--- src/rtl/cov_summary_pkg.sv ---
// Shared types, constants and the saturating adder for the coverage summary unit.
package cov_summary_pkg;

   localparam int NUM_POINTS = 256;
   localparam int CHUNK      = 32;
   localparam int SUM_W      = 30;
   localparam int NUM_CHUNKS = NUM_POINTS / CHUNK;
   localparam int IDX_W      = $clog2(NUM_CHUNKS);
   localparam int CNT_W      = $clog2(CHUNK + 1);

   typedef enum logic [1:0] {
      IDLE  = 2'd0,
      DRAIN = 2'd1,
      VALID = 2'd2
   } snap_state_e;

   // Sum never wraps: an overflow into the extra carry bit pins the result at all-ones.
   function automatic logic [SUM_W-1:0] sat_add(input logic [SUM_W-1:0] a,
                                                 input logic [CNT_W-1:0] b);
      logic [SUM_W:0] s;
      s = {1'b0, a} + {{(SUM_W + 1 - CNT_W){1'b0}}, b};
      if (s[SUM_W]) begin
         return {SUM_W{1'b1}};
      end else begin
         return s[SUM_W-1:0];
      end
   endfunction

endpackage

--- src/rtl/cov_popcount.sv ---
// Combinational population count of one CHUNK-wide slice of the pending bitmap.
module cov_popcount #(
   parameter int CHUNK = 32
) (
   input  logic [CHUNK-1:0]               bits,
   output logic [$clog2(CHUNK + 1)-1:0]   count
);

   localparam int CNT_W = $clog2(CHUNK + 1);

   // Sum of all set bits in the slice.
   always_comb begin
      count = {CNT_W{1'b0}};
      for (int i = 0; i < CHUNK; i++) begin
         count = count + CNT_W'(bits[i]);
      end
   end

endmodule

--- src/rtl/cov_summary_unit.sv ---
// Sticky coverage bitmap with a round-robin popcount scanner and a drain/snapshot
// handshake that hands the collector a stable summary at the end of a round.
module cov_summary_unit
   import cov_summary_pkg::*;
(
   input  logic                  clock,
   input  logic                  reset_n,
   input  logic                  clear,
   input  logic [NUM_POINTS-1:0] cov_points,
   input  logic                  snap_req,
   input  logic                  snap_ack,
   output logic                  snap_valid,
   output logic [SUM_W-1:0]      snap_sum,
   output logic [SUM_W-1:0]      cov_sum,
   output logic                  busy,
   output logic                  hit_pulse
);

   snap_state_e           state_r;
   snap_state_e           next_state_s;
   logic [NUM_POINTS-1:0] cov_q_r;
   logic [NUM_POINTS-1:0] seen_r;
   logic [NUM_POINTS-1:0] pending_r;
   logic [NUM_POINTS-1:0] mask_s;
   logic [IDX_W-1:0]      scan_idx_r;
   logic [CHUNK-1:0]      chunk_s;
   logic [CNT_W-1:0]      chunk_cnt_s;
   logic [SUM_W-1:0]      cov_sum_r;
   logic [SUM_W-1:0]      snap_sum_r;
   logic                  snap_valid_r;
   logic                  hit_pulse_r;
   logic                  drained_s;

   // Select the chunk under the scanner and build its clear mask.
   always_comb begin
      mask_s = {NUM_POINTS{1'b0}};
      mask_s[scan_idx_r*CHUNK +: CHUNK] = {CHUNK{1'b1}};
      chunk_s = pending_r[scan_idx_r*CHUNK +: CHUNK];
   end

   cov_popcount #(.CHUNK(CHUNK)) u_popcount (
      .bits  (chunk_s),
      .count (chunk_cnt_s)
   );

   assign drained_s = (pending_r == {NUM_POINTS{1'b0}}) && (cov_q_r == {NUM_POINTS{1'b0}});

   // Snapshot FSM next state; a clear in DRAIN defers completion so the snapshot reads the zeroed sum.
   always_comb begin
      next_state_s = state_r;
      case (state_r)
         IDLE: begin
            if (snap_req) next_state_s = DRAIN;
            else          next_state_s = IDLE;
         end
         DRAIN: begin
            if (drained_s && !clear) next_state_s = VALID;
            else                     next_state_s = DRAIN;
         end
         VALID: begin
            if (snap_ack) next_state_s = IDLE;
            else          next_state_s = VALID;
         end
         default: next_state_s = IDLE;
      endcase
   end

   // FSM state, frozen snapshot and its valid flag; clear deliberately leaves these alone.
   always_ff @(posedge clock) begin
      if (!reset_n) begin
         state_r      <= IDLE;
         snap_sum_r   <= {SUM_W{1'b0}};
         snap_valid_r <= 1'b0;
      end else begin
         state_r      <= next_state_s;
         snap_valid_r <= (next_state_s == VALID);
         if ((state_r == DRAIN) && (next_state_s == VALID)) begin
            snap_sum_r <= cov_sum_r;
         end else begin
            snap_sum_r <= snap_sum_r;
         end
      end
   end

   // Input stage, sticky bitmap, pending set and scanner; clear beats any same-cycle add.
   always_ff @(posedge clock) begin
      if (!reset_n || clear) begin
         cov_q_r     <= {NUM_POINTS{1'b0}};
         seen_r      <= {NUM_POINTS{1'b0}};
         pending_r   <= {NUM_POINTS{1'b0}};
         scan_idx_r  <= {IDX_W{1'b0}};
         cov_sum_r   <= {SUM_W{1'b0}};
         hit_pulse_r <= 1'b0;
      end else begin
         cov_q_r     <= (state_r == IDLE) ? cov_points : {NUM_POINTS{1'b0}};
         seen_r      <= seen_r | cov_q_r;
         pending_r   <= (pending_r & ~mask_s) | (cov_q_r & ~seen_r);
         cov_sum_r   <= sat_add(cov_sum_r, chunk_cnt_s);
         hit_pulse_r <= (chunk_cnt_s != {CNT_W{1'b0}});
         scan_idx_r  <= (scan_idx_r == IDX_W'(NUM_CHUNKS - 1)) ? {IDX_W{1'b0}}
                                                               : scan_idx_r + IDX_W'(1);
      end
   end

   assign busy       = (pending_r != {NUM_POINTS{1'b0}}) || (cov_q_r != {NUM_POINTS{1'b0}});
   assign snap_valid = snap_valid_r;
   assign snap_sum   = snap_sum_r;
   assign cov_sum    = cov_sum_r;
   assign hit_pulse  = hit_pulse_r;

endmodule

--- config.mk ---
export PLATFORM = ihp-sg13g2
export DESIGN_NAME = cov_summary_unit
export DESIGN_NICKNAME = d
export VERILOG_FILES = /design/src/rtl/cov_summary_pkg.sv /design/src/rtl/cov_popcount.sv /design/src/rtl/cov_summary_unit.sv
export SDC_FILE = /design/constraint.sdc
export NUM_CORES = 2
export LEC_CHECK = 0
export BUFFER_PORTS_ARGS = -buffer_cell sg13g2_buf_2
export CELL_PAD_IN_SITES_DETAIL_PLACEMENT = 1
export CELL_PAD_IN_SITES_GLOBAL_PLACEMENT = 1
export CORE_ASPECT_RATIO = 1.75
export CORE_MARGIN = 35
export CORE_UTILIZATION = 44
export CTS_CLUSTER_DIAMETER = 120
export CTS_CLUSTER_SIZE = 4
export DETAILED_ROUTE_END_ITERATION = 16
export HOLD_SLACK_MARGIN = 0.02
export MAX_ROUTING_LAYER = Metal4
export PLACE_DENSITY_LB_ADDON = 0.25
export SYNTH_ARGS = -nofsm -noshare
export SYNTH_HDL_FRONTEND = slang
export SYNTH_SLANG_ARGS = --single-unit
--- constraint.sdc ---
create_clock -name clock -period 4.2 [get_ports clock]
set_input_delay 0.42 -clock clock [delete_from_list [all_inputs] [get_ports clock]]
set_output_delay 0.42 -clock clock [all_outputs]
set_load 0.01 [all_outputs]
--- ihp-sg13g2_excerpts/config.mk ---
# Excerpt of ihp-sg13g2/config.mk
# A value set with ?= is a default, which the design's own settings replace.
export DONT_USE_CELLS += \
sg13g2_lgcp_1 \
sg13g2_sighold \
sg13g2_slgcp_1 \
sg13g2_dfrbp_2
export IO_PLACER_V ?= Metal2
export IO_PLACER_H ?= Metal3
export CORE_MARGIN ?= 17.5
export PLACE_DENSITY ?= 0.65
export MIN_ROUTING_LAYER    ?= Metal2
export MAX_ROUTING_LAYER    ?= Metal5
--- ihp-sg13g2_excerpts/tech.lef ---
# Excerpt of ihp-sg13g2/lef/sg13g2_tech.lef
LAYER Metal2
  TYPE ROUTING ;
  DIRECTION VERTICAL ;
  PITCH 0.48 ;
  WIDTH 0.20 ;
END Metal2
LAYER Metal3
  TYPE ROUTING ;
  DIRECTION HORIZONTAL ;
  PITCH 0.42 ;
  WIDTH 0.20 ;
END Metal3
LAYER Metal4
  TYPE ROUTING ;
  DIRECTION VERTICAL ;
  PITCH 0.48 ;
  WIDTH 0.20 ;
END Metal4
LAYER Metal5
  TYPE ROUTING ;
  DIRECTION HORIZONTAL ;
  PITCH 0.42 ;
  WIDTH 0.20 ;
END Metal5
# Excerpt of ihp-sg13g2/lef/sg13g2_stdcell.lef
SITE CoreSite
  CLASS CORE ;
  SIZE 0.48 BY 3.78 ;
END CoreSite
--- ihp-sg13g2_excerpts/setRC.tcl ---
# Excerpt of ihp-sg13g2/setRC.tcl
# kohm/um and pF/um, for estimates until the routed wires are extracted.
set_layer_rc -layer Metal2 -resistance 2.53519E-03 -capacitance 1.69121E-04
set_layer_rc -layer Metal3 -resistance 1.54329E-03 -capacitance 1.82832E-04
set_layer_rc -layer Metal4 -resistance 6.31424E-04 -capacitance 1.66454E-04
set_layer_rc -layer Metal5 -resistance 6.84051E-04 -capacitance 8.57431E-05
set_wire_rc -signal -resistance 2.07259E-03 -capacitance 1.73072E-04
set_wire_rc -clock -resistance 2.48603E-03 -capacitance 1.44812E-04
--- ihp-sg13g2_excerpts/cells.lib ---
/* Excerpt of the cell library that the flow read, with its values unchanged. It holds, for a
   selection of cell families, the type with the most total area after synthesis. It also covers
   part of the worst setup path after synthesis. Some of that path's arcs have their delay table,
   with only the index points near the path's slews and loads. Of an arc's conditions, only those
   that set its delay on the path are kept. Other cells, attributes and tables are omitted. */
/* ihp-sg13g2/lib/sg13g2_stdcell_typ_1p20V_25C.lib */
library (sg13g2_stdcell_typ_1p20V_25C) {
  delay_model : table_lookup;
  capacitive_load_unit (1,pf);
  leakage_power_unit : "1pW";
  time_unit : "1ns";
  voltage_unit : "1V";
  input_threshold_pct_fall : 50;
  input_threshold_pct_rise : 50;
  nom_temperature : 25;
  nom_voltage : 1.2;
  output_threshold_pct_fall : 50;
  output_threshold_pct_rise : 50;
  slew_lower_threshold_pct_fall : 20;
  slew_lower_threshold_pct_rise : 20;
  slew_upper_threshold_pct_fall : 80;
  slew_upper_threshold_pct_rise : 80;
  operating_conditions (sg13g2_stdcell_typ_1p20V_25C) {
    process : 1;
    temperature : 25;
    voltage : 1.2;
  }
  lu_table_template (TIMING_DELAY_7x7ds1) {
    variable_1 : input_net_transition;
    variable_2 : total_output_net_capacitance;
  }
  cell (sg13g2_a221oi_1) {
    area : 14.5152;
    pin (Y) {
      direction : "output";
      function : "!((A1*A2)+(B1*B2)+C1)";
      max_capacitance : 0.3;
      timing () {
        related_pin : "B2";
        timing_sense : negative_unate;
        timing_type : combinational;
        when : "(A1 * !A2 * B1 * !C1)";
        cell_rise (TIMING_DELAY_7x7ds1) {
          index_1 ("0.0186, 0.0966");
          index_2 ("0.001, 0.0234, 0.039");
          values ( \
            "0.107336, 0.3069, 0.444153", \
            "0.136267, 0.33759, 0.475176" \
          );
        }
      }
    }
    pin (A1) {
      direction : "input";
      capacitance : 0.00296655;
    }
    pin (A2) {
      direction : "input";
      capacitance : 0.00300247;
    }
    pin (B1) {
      direction : "input";
      capacitance : 0.00292453;
    }
    pin (B2) {
      direction : "input";
      capacitance : 0.00302059;
    }
    pin (C1) {
      direction : "input";
      capacitance : 0.0028559;
    }
  }
  cell (sg13g2_a22oi_1) {
    area : 10.8486;
    cell_leakage_power : 138.865;
    pin (Y) {
      direction : "output";
      function : "!((A1*A2)+(B1*B2))";
      max_capacitance : 0.3;
    }
    pin (A1) {
      direction : "input";
      capacitance : 0.00310361;
    }
    pin (A2) {
      direction : "input";
      capacitance : 0.00309569;
    }
    pin (B1) {
      direction : "input";
      capacitance : 0.00303787;
    }
    pin (B2) {
      direction : "input";
      capacitance : 0.00301539;
    }
  }
  cell (sg13g2_and2_1) {
    area : 9.072;
    cell_leakage_power : 137.61;
    pin (X) {
      direction : "output";
      function : "(A*B)";
      max_capacitance : 0.3;
    }
    pin (A) {
      direction : "input";
      capacitance : 0.00254256;
    }
    pin (B) {
      direction : "input";
      capacitance : 0.00253612;
    }
  }
  cell (sg13g2_buf_4) {
    area : 14.5152;
    pin (X) {
      direction : "output";
      function : "A";
      max_capacitance : 1.2;
      timing () {
        related_pin : "A";
        timing_sense : positive_unate;
        timing_type : combinational;
        cell_rise (TIMING_DELAY_7x7ds1) {
          index_1 ("0.174, 0.3294, 0.6408");
          index_2 ("0.001, 0.0936");
          values ( \
            "0.142069, 0.221334", \
            "0.186016, 0.270647", \
            "0.250398, 0.343617" \
          );
        }
      }
    }
    pin (A) {
      direction : "input";
      capacitance : 0.00370215;
    }
  }
  cell (sg13g2_dfrbpq_1) {
    area : 48.9888;
    cell_leakage_power : 510.516;
    pin (Q) {
      direction : "output";
      function : "IQ";
      max_capacitance : 0.3;
      timing () {
        related_pin : "CLK";
        timing_sense : non_unate;
        timing_type : rising_edge;
        cell_rise (TIMING_DELAY_7x7ds1) {
          index_1 ("0.0186, 0.0966");
          index_2 ("0.001, 0.0234");
          values ( \
            "0.156312, 0.221556", \
            "0.193883, 0.259702" \
          );
        }
      }
    }
    pin (CLK) {
      direction : "input";
      capacitance : 0.00276968;
    }
    pin (D) {
      direction : "input";
      capacitance : 0.00141962;
    }
    pin (RESET_B) {
      direction : "input";
      capacitance : 0.00508666;
    }
    ff (IQ,IQN) {
      clear : "RESET_B'";
      clocked_on : "CLK";
      next_state : "D";
    }
  }
  cell (sg13g2_inv_1) {
    area : 5.4432;
    cell_leakage_power : 63.0032;
    pin (Y) {
      direction : "output";
      function : "!(A)";
      max_capacitance : 0.3;
    }
    pin (A) {
      direction : "input";
      capacitance : 0.00286745;
    }
  }
  cell (sg13g2_mux2_1) {
    area : 18.144;
    pin (X) {
      direction : "output";
      function : "(!S*A0)+(S*A1)";
      max_capacitance : 0.3;
      timing () {
        related_pin : "A1";
        timing_sense : positive_unate;
        timing_type : combinational;
        cell_fall (TIMING_DELAY_7x7ds1) {
          index_1 ("0.0186, 0.0966");
          index_2 ("0.001, 0.0234, 0.039");
          values ( \
            "0.0969935, 0.171768, 0.209285", \
            "0.128675, 0.204437, 0.242149" \
          );
        }
      }
    }
    pin (A0) {
      direction : "input";
      capacitance : 0.00278055;
    }
    pin (A1) {
      direction : "input";
      capacitance : 0.00288461;
    }
    pin (S) {
      direction : "input";
      capacitance : 0.00505031;
    }
  }
  cell (sg13g2_nand3_1) {
    area : 9.072;
    pin (Y) {
      direction : "output";
      function : "!(A*B*C)";
      max_capacitance : 0.3;
      timing () {
        related_pin : "B";
        timing_sense : negative_unate;
        timing_type : combinational;
        cell_fall (TIMING_DELAY_7x7ds1) {
          index_1 ("0.0186, 0.0966");
          index_2 ("0.001, 0.0234");
          values ( \
            "0.0533148, 0.188643", \
            "0.0793009, 0.223065" \
          );
        }
      }
    }
    pin (A) {
      direction : "input";
      capacitance : 0.00287977;
    }
    pin (B) {
      direction : "input";
      capacitance : 0.00300949;
    }
    pin (C) {
      direction : "input";
      capacitance : 0.00297917;
    }
  }
  cell (sg13g2_nor2_1) {
    area : 7.2576;
    cell_leakage_power : 82.9235;
    pin (Y) {
      direction : "output";
      function : "!(A+B)";
      max_capacitance : 0.3;
    }
    pin (A) {
      direction : "input";
      capacitance : 0.00304068;
    }
    pin (B) {
      direction : "input";
      capacitance : 0.00291906;
    }
  }
  cell (sg13g2_xor2_1) {
    area : 14.5152;
    pin (X) {
      direction : "output";
      function : "(A^B)";
      max_capacitance : 0.3;
      timing () {
        related_pin : "B";
        timing_sense : positive_unate;
        timing_type : combinational;
        when : "!A";
        cell_rise (TIMING_DELAY_7x7ds1) {
          index_1 ("0.0966, 0.174");
          index_2 ("0.001, 0.0234, 0.039");
          values ( \
            "0.106176, 0.236836, 0.326459", \
            "0.127468, 0.258204, 0.347816" \
          );
        }
      }
    }
    pin (A) {
      direction : "input";
      capacitance : 0.00574527;
    }
    pin (B) {
      direction : "input";
      capacitance : 0.00513561;
    }
  }
}
# Use of the excerpt's cells after synthesis
synth_cell_usage:
  columns: ["lib_cell", "count", "total_area_um2"]
  rows:
  - ["dfrbpq_1", 834, 40856.7]
  - ["inv_1", 531, 2890.3]
  - ["a22oi_1", 259, 2809.8]
  - ["and2_1", 307, 2785.1]
  - ["nor2_1", 314, 2278.9]
  - ["mux2_1", 68, 1233.8]
  - ["nand3_1", 57, 517.1]
  - ["xor2_1", 19, 275.8]
  - ["a221oi_1", 16, 232.2]
  - ["buf_4", 16, 232.2]
  - ["types not in the excerpt (27)", 1088, 12370.6]
  - ["all cells", 3509, 66482.5]

# Slew, load and delay along the worst setup path after synthesis
# Ideal clock, no wire load.
synth_launch:
  kind: "register to register"
  launch_clk_at_ns: 0.0000
synth_path_arcs:
  columns: ["lib_cell", "pins", "edge_in_out", "input_slew_ns", "fanout", "load_pF", "cell_delay_ns"]
  rows:
  - ["dfrbpq_1", "CLK -> Q", "rise -> rise", 0.0000, 1, 0.0087, 0.1698]
  - ["buf_8", "A -> X", "rise -> rise", 0.0467, 3, 0.0370, 0.0837]
  - ["buf_16", "A -> X", "rise -> rise", 0.0329, 10, 0.0777, 0.0781]
  - ["buf_8", "A -> X", "rise -> rise", 0.0337, 10, 0.0656, 0.0885]
  - ["mux4_1", "S0 -> X", "rise -> fall", 0.0462, 1, 0.0028, 0.2155]
  - ["mux2_1", "A1 -> X", "fall -> fall", 0.0380, 3, 0.0117, 0.1408]
  - ["xnor2_1", "A -> Y", "fall -> fall", 0.0600, 1, 0.0051, 0.1076]
  - ["xnor2_1", "B -> Y", "fall -> rise", 0.0538, 3, 0.0113, 0.1227]
  - ["xor2_1", "B -> X", "rise -> rise", 0.1284, 1, 0.0051, 0.1389]
  - ["xnor2_1", "B -> Y", "rise -> rise", 0.0730, 3, 0.0144, 0.1500]
  - ["xor2_1", "A -> X", "rise -> rise", 0.1524, 5, 0.0189, 0.2325]
  - ["buf_4", "A -> X", "rise -> rise", 0.1881, 10, 0.0293, 0.1704]
  - ["[... 9 more ...]", null, null, null, null, null, null]
  - ["o21ai_1", "A1 -> Y", "fall -> rise", 0.1089, 2, 0.0055, 0.1308]
  - ["and3_1", "B -> X", "rise -> rise", 0.0977, 1, 0.0027, 0.1358]
  - ["buf_2", "A -> X", "rise -> rise", 0.0320, 3, 0.0095, 0.0756]
  - ["o21ai_1", "A2 -> Y", "rise -> fall", 0.0320, 1, 0.0028, 0.0509]
  - ["a21o_1", "A2 -> X", "fall -> fall", 0.0513, 1, 0.0084, 0.1351]
  - ["buf_8", "A -> X", "fall -> fall", 0.0434, 8, 0.0237, 0.0829]
  - ["a221oi_1", "B2 -> Y", "fall -> rise", 0.0253, 1, 0.0087, 0.1785]
  - ["buf_8", "A -> X", "rise -> rise", 0.1773, 10, 0.0353, 0.1330]
  - ["nand3_1", "B -> Y", "rise -> fall", 0.0380, 1, 0.0036, 0.0754]
  - ["buf_4", "A -> X", "fall -> fall", 0.0765, 4, 0.0258, 0.1076]
  - ["buf_16", "A -> X", "fall -> fall", 0.0362, 10, 0.0587, 0.0818]
  - ["a21oi_2", "A1 -> Y", "fall -> rise", 0.0274, 1, 0.0014, 0.0467]
synth_capture:
  t_arrival_ns: 3.9145
  t_required_ns: 4.0722
  slack_ns: 0.1577

==> flow_summary.json <==
{
  "leakage_nw": 3890,
  "synth-seq-cells": 834,
  "wl_per_cell_um": 35.5,
  "cp_slowest_cell": "dfrbpq_2",
  "ant_nets": 0,
  "fin_cells": 5149,
  "routed_via_density": 5.87,
  "critical_path_class": "flip-flop to flip-flop",
  "synth_top_area_cell": "dfrbpq_1",
  "synthToLayoutAreaGrowth_pct": 35.3,
  "cp-start-kind": "flip-flop",
  "grt_overflow": 0,
  "die_y_um": 584,
  "clkTransAtPathRegs_ps": 20,
  "yosys.area_share.simple_pct": 14.3,
  "syn_area_um2": 66500,
  "clock_latency_ps": 440,
  "synth_area_per_cell_um2": 18.9,
  "yosysUniqueCellTypes": 37,
  "path_common_cell": "xnor2_1",
  "crit_fanout": 8,
  "final_cell_mix": "tiehi, dfrbpq_1, inv_1, buf_2, nor2_1",
  "drv_fanout": 1,
  "drv_cap": 0,
  "cts_tree": "done",
  "first_pass_iters": 5,
  "metal2_length_mm": 102,
  "start_util_pct": 44.4,
  "synth_area_leaders": "dfrbpq_1, inv_1, a22oi_1",
  "final_nets": 5396,
  "routed_wl_mm": 183,
  "globalplace.congestion": 0.651,
  "core-area_um2": 150000,
  "hold_violations": 0,
  "yosysTopAreaCellShare_pct": 61.5,
  "slew_headroom_pct": 67.6,
  "die_area_um2": 213000,
  "htreeDepth": 5,
  "ctsLongestPathBuffers": 4,
  "crit_end": "cov_sum[12]",
  "cts-buffers-inserted": 258,
  "ios": 324,
  "fillers": 9243,
  "post-place-ws_ps": -168,
  "wl_metal4_mm": 13.4,
  "metal3_wirelength_mm": 67.0,
  "antennaDiodeCount": 0,
  "synthXorXnorAreaFrac_pct": 1.90,
  "slew_viol_final": 0,
  "min_path_cells": 2,
  "rows": 135,
  "worst_slack_ps": -37.6,
  "dp.cells": 4774,
  "critical_path.max_stage_delay_ps": 220,
  "r2r_slack_ps": -40,
  "crit_path_start": "scan_idx_r[1]",
  "cts_root_buffer": "buf_16",
  "critical_path_required_ps": 4490,
  "final_core_util_pct": 60.0,
  "r2r-start": "scan_idx_r[1]",
  "arrival_ps": 4530,
  "violations": "max-fanout violations, negative setup slack",
  "num_vias": 30200,
  "reg2regPathDepth": 31,
  "drc": 0,
  "grt_pass1_wl_mm": 260,
  "skew_ps": 30.4,
  "status": "complete, but fails checks",
  "postPlaceCellArea_um2": 75900,
  "die_x_um": 364,
  "dp_hpwl_mm": 138,
  "grt_pass1_vias": 30500,
  "grtUsageTotal_pct": 15.0,
  "yosysSeqAreaShare_pct": 61.5,
  "top_layer": "Metal4",
  "hp-class": "primary input to flip-flop",
  "drive_gt1_share_pct": 13.7,
  "setup.worst_path.end_class": "flip-flop",
  "grt_antenna_before_repair": 3,
  "setup_tns_ps": -353,
  "fin_crit_ps": 4240,
  "drt-initial-drc-count": 2123,
  "final_common_cell": "tiehi",
  "rsz0062_at_grt": "true",
  "worst_slew_pin_slew_ps": 812,
  "fmax_mhz": 236,
  "period_share_pct": 101,
  "synth_compound_area_share_pct": 9.73,
  "peakVddDrop_mv": 10.8,
  "cts.sinks": 834,
  "synth_mux_area_share_pct": 4.78,
  "rr_endpoint": "cov_sum[12]",
  "netlist_instances": 3509,
  "taps": 0,
  "grt_max_degree": 17,
  "synth_comb_area_leader": "simple AND/OR/NAND/NOR gates",
  "io_buffer_count": 323,
  "yosys_warnings": 1,
  "finalInstanceArea_um2": 90000,
  "ys.flop_type": "dfrbpq_1",
  "cellPowerDensity_nw_per_um2": 279,
  "setup_viol": 20
}
-- layer usage --
metal / GRT usage [%] / vias to the layer above
Metal5: - / -
Metal4: 1.75 / 0
Metal3: 14.3 / 955
Metal2: 29.1 / 14200
Metal1: - / 15000
-- sequential cells by signal, indices dropped and copies added (netlist names) --
| name | count |
|---|---|
| snap_sum | 30 |
| seen_r | 256 |
| cov_q_r | 256 |
| pending_r | 256 |
| state_r | 2 |
| cov_sum | 30 |
| hit_pulse | 1 |
| scan_idx_r | 3 |
-- worst min-delay path by stage --
stage,start,end,slack (ps)
3_5_place_dp,seen_r[77],seen_r[77],290
2_1_floorplan,seen_r[0],seen_r[0],270
3_3_place_gp,seen_r[6],seen_r[6],280
5_1_grt,cov_points[242],cov_q_r[242],3
4_1_cts,cov_points[126],cov_q_r[126],20
6_report,cov_points[58],cov_q_r[58],140
-- per-stage QoR --
step	power, W	hold slack [ps]
detailed placement	0.0122	288
CTS	0.0250	20.2
global placement	0.0122	283
finish	0.0251	137
global route	0.0256	3.21
floorplan	0.0118	274
-- where the power goes --
group / switching, W / total [W] / internal (W)
clock network: 0.00340 / 0.0128 / 0.00941
registers: 0.000136 / 0.0111 / 0.0110
logic: 0.000659 / 0.00116 / 0.000502
-- what timing repair did --
action | 4_1_cts | 5_1_grt
cloned | 0 | 0
setup endpoints to repair | 30 | 30
hold buffers | 41 | 30
endpoints found under the hold margin | 41 | 30
resized for setup | 2 | 58
setup buffers | 7 | 24
pin swaps | 8 | 49
-- kinds of logic after synthesis --
family | after synthesis
AO/OA/AOI/OAI | 640
XOR/XNOR | 87
buffers and inverters | 772
flip-flops | 834
multiplexers | 119
other | 1
AND/OR/NAND/NOR | 1056
-- area by class of cell --
cell class / count / area [µm²] / share of cell area, %
clock buffers: 273 / 12400 / 13.8
clock inverters: 1 / 7.26 / 0.00807
inverters: 532 / 2900 / 3.22
multi-input cells: 1902 / 20500 / 22.8
flip-flops and latches: 834 / 40900 / 45.4
tie cells: 834 / 6050 / 6.73
repair buffers: 773 / 7260 / 8.07
-- worst max-delay path, delay by kind of cell, from the launching register on --
family	cells	cell delay, ps
and+or+nand+nor	7	880
muxes	1	160
buffers and inverters	9	930
xor gates and xnor gates	5	660
DFF	1	220
AOI/OAI and AO/OA	9	1270
-- Yosys cell counts (51+ instances only) --
library cell	instances
nor2_1	314
a22oi_1	259
nand2_1	60
buf_1	182
nand4_1	53
dfrbpq_1	834
mux4_1	51
xnor2_1	68
a21oi_1	298
nor4_1	151
and2_1	307
inv_1	531
mux2_1	68
nand3_1	57
Note: power is estimated with default switching activity, not from simulation.
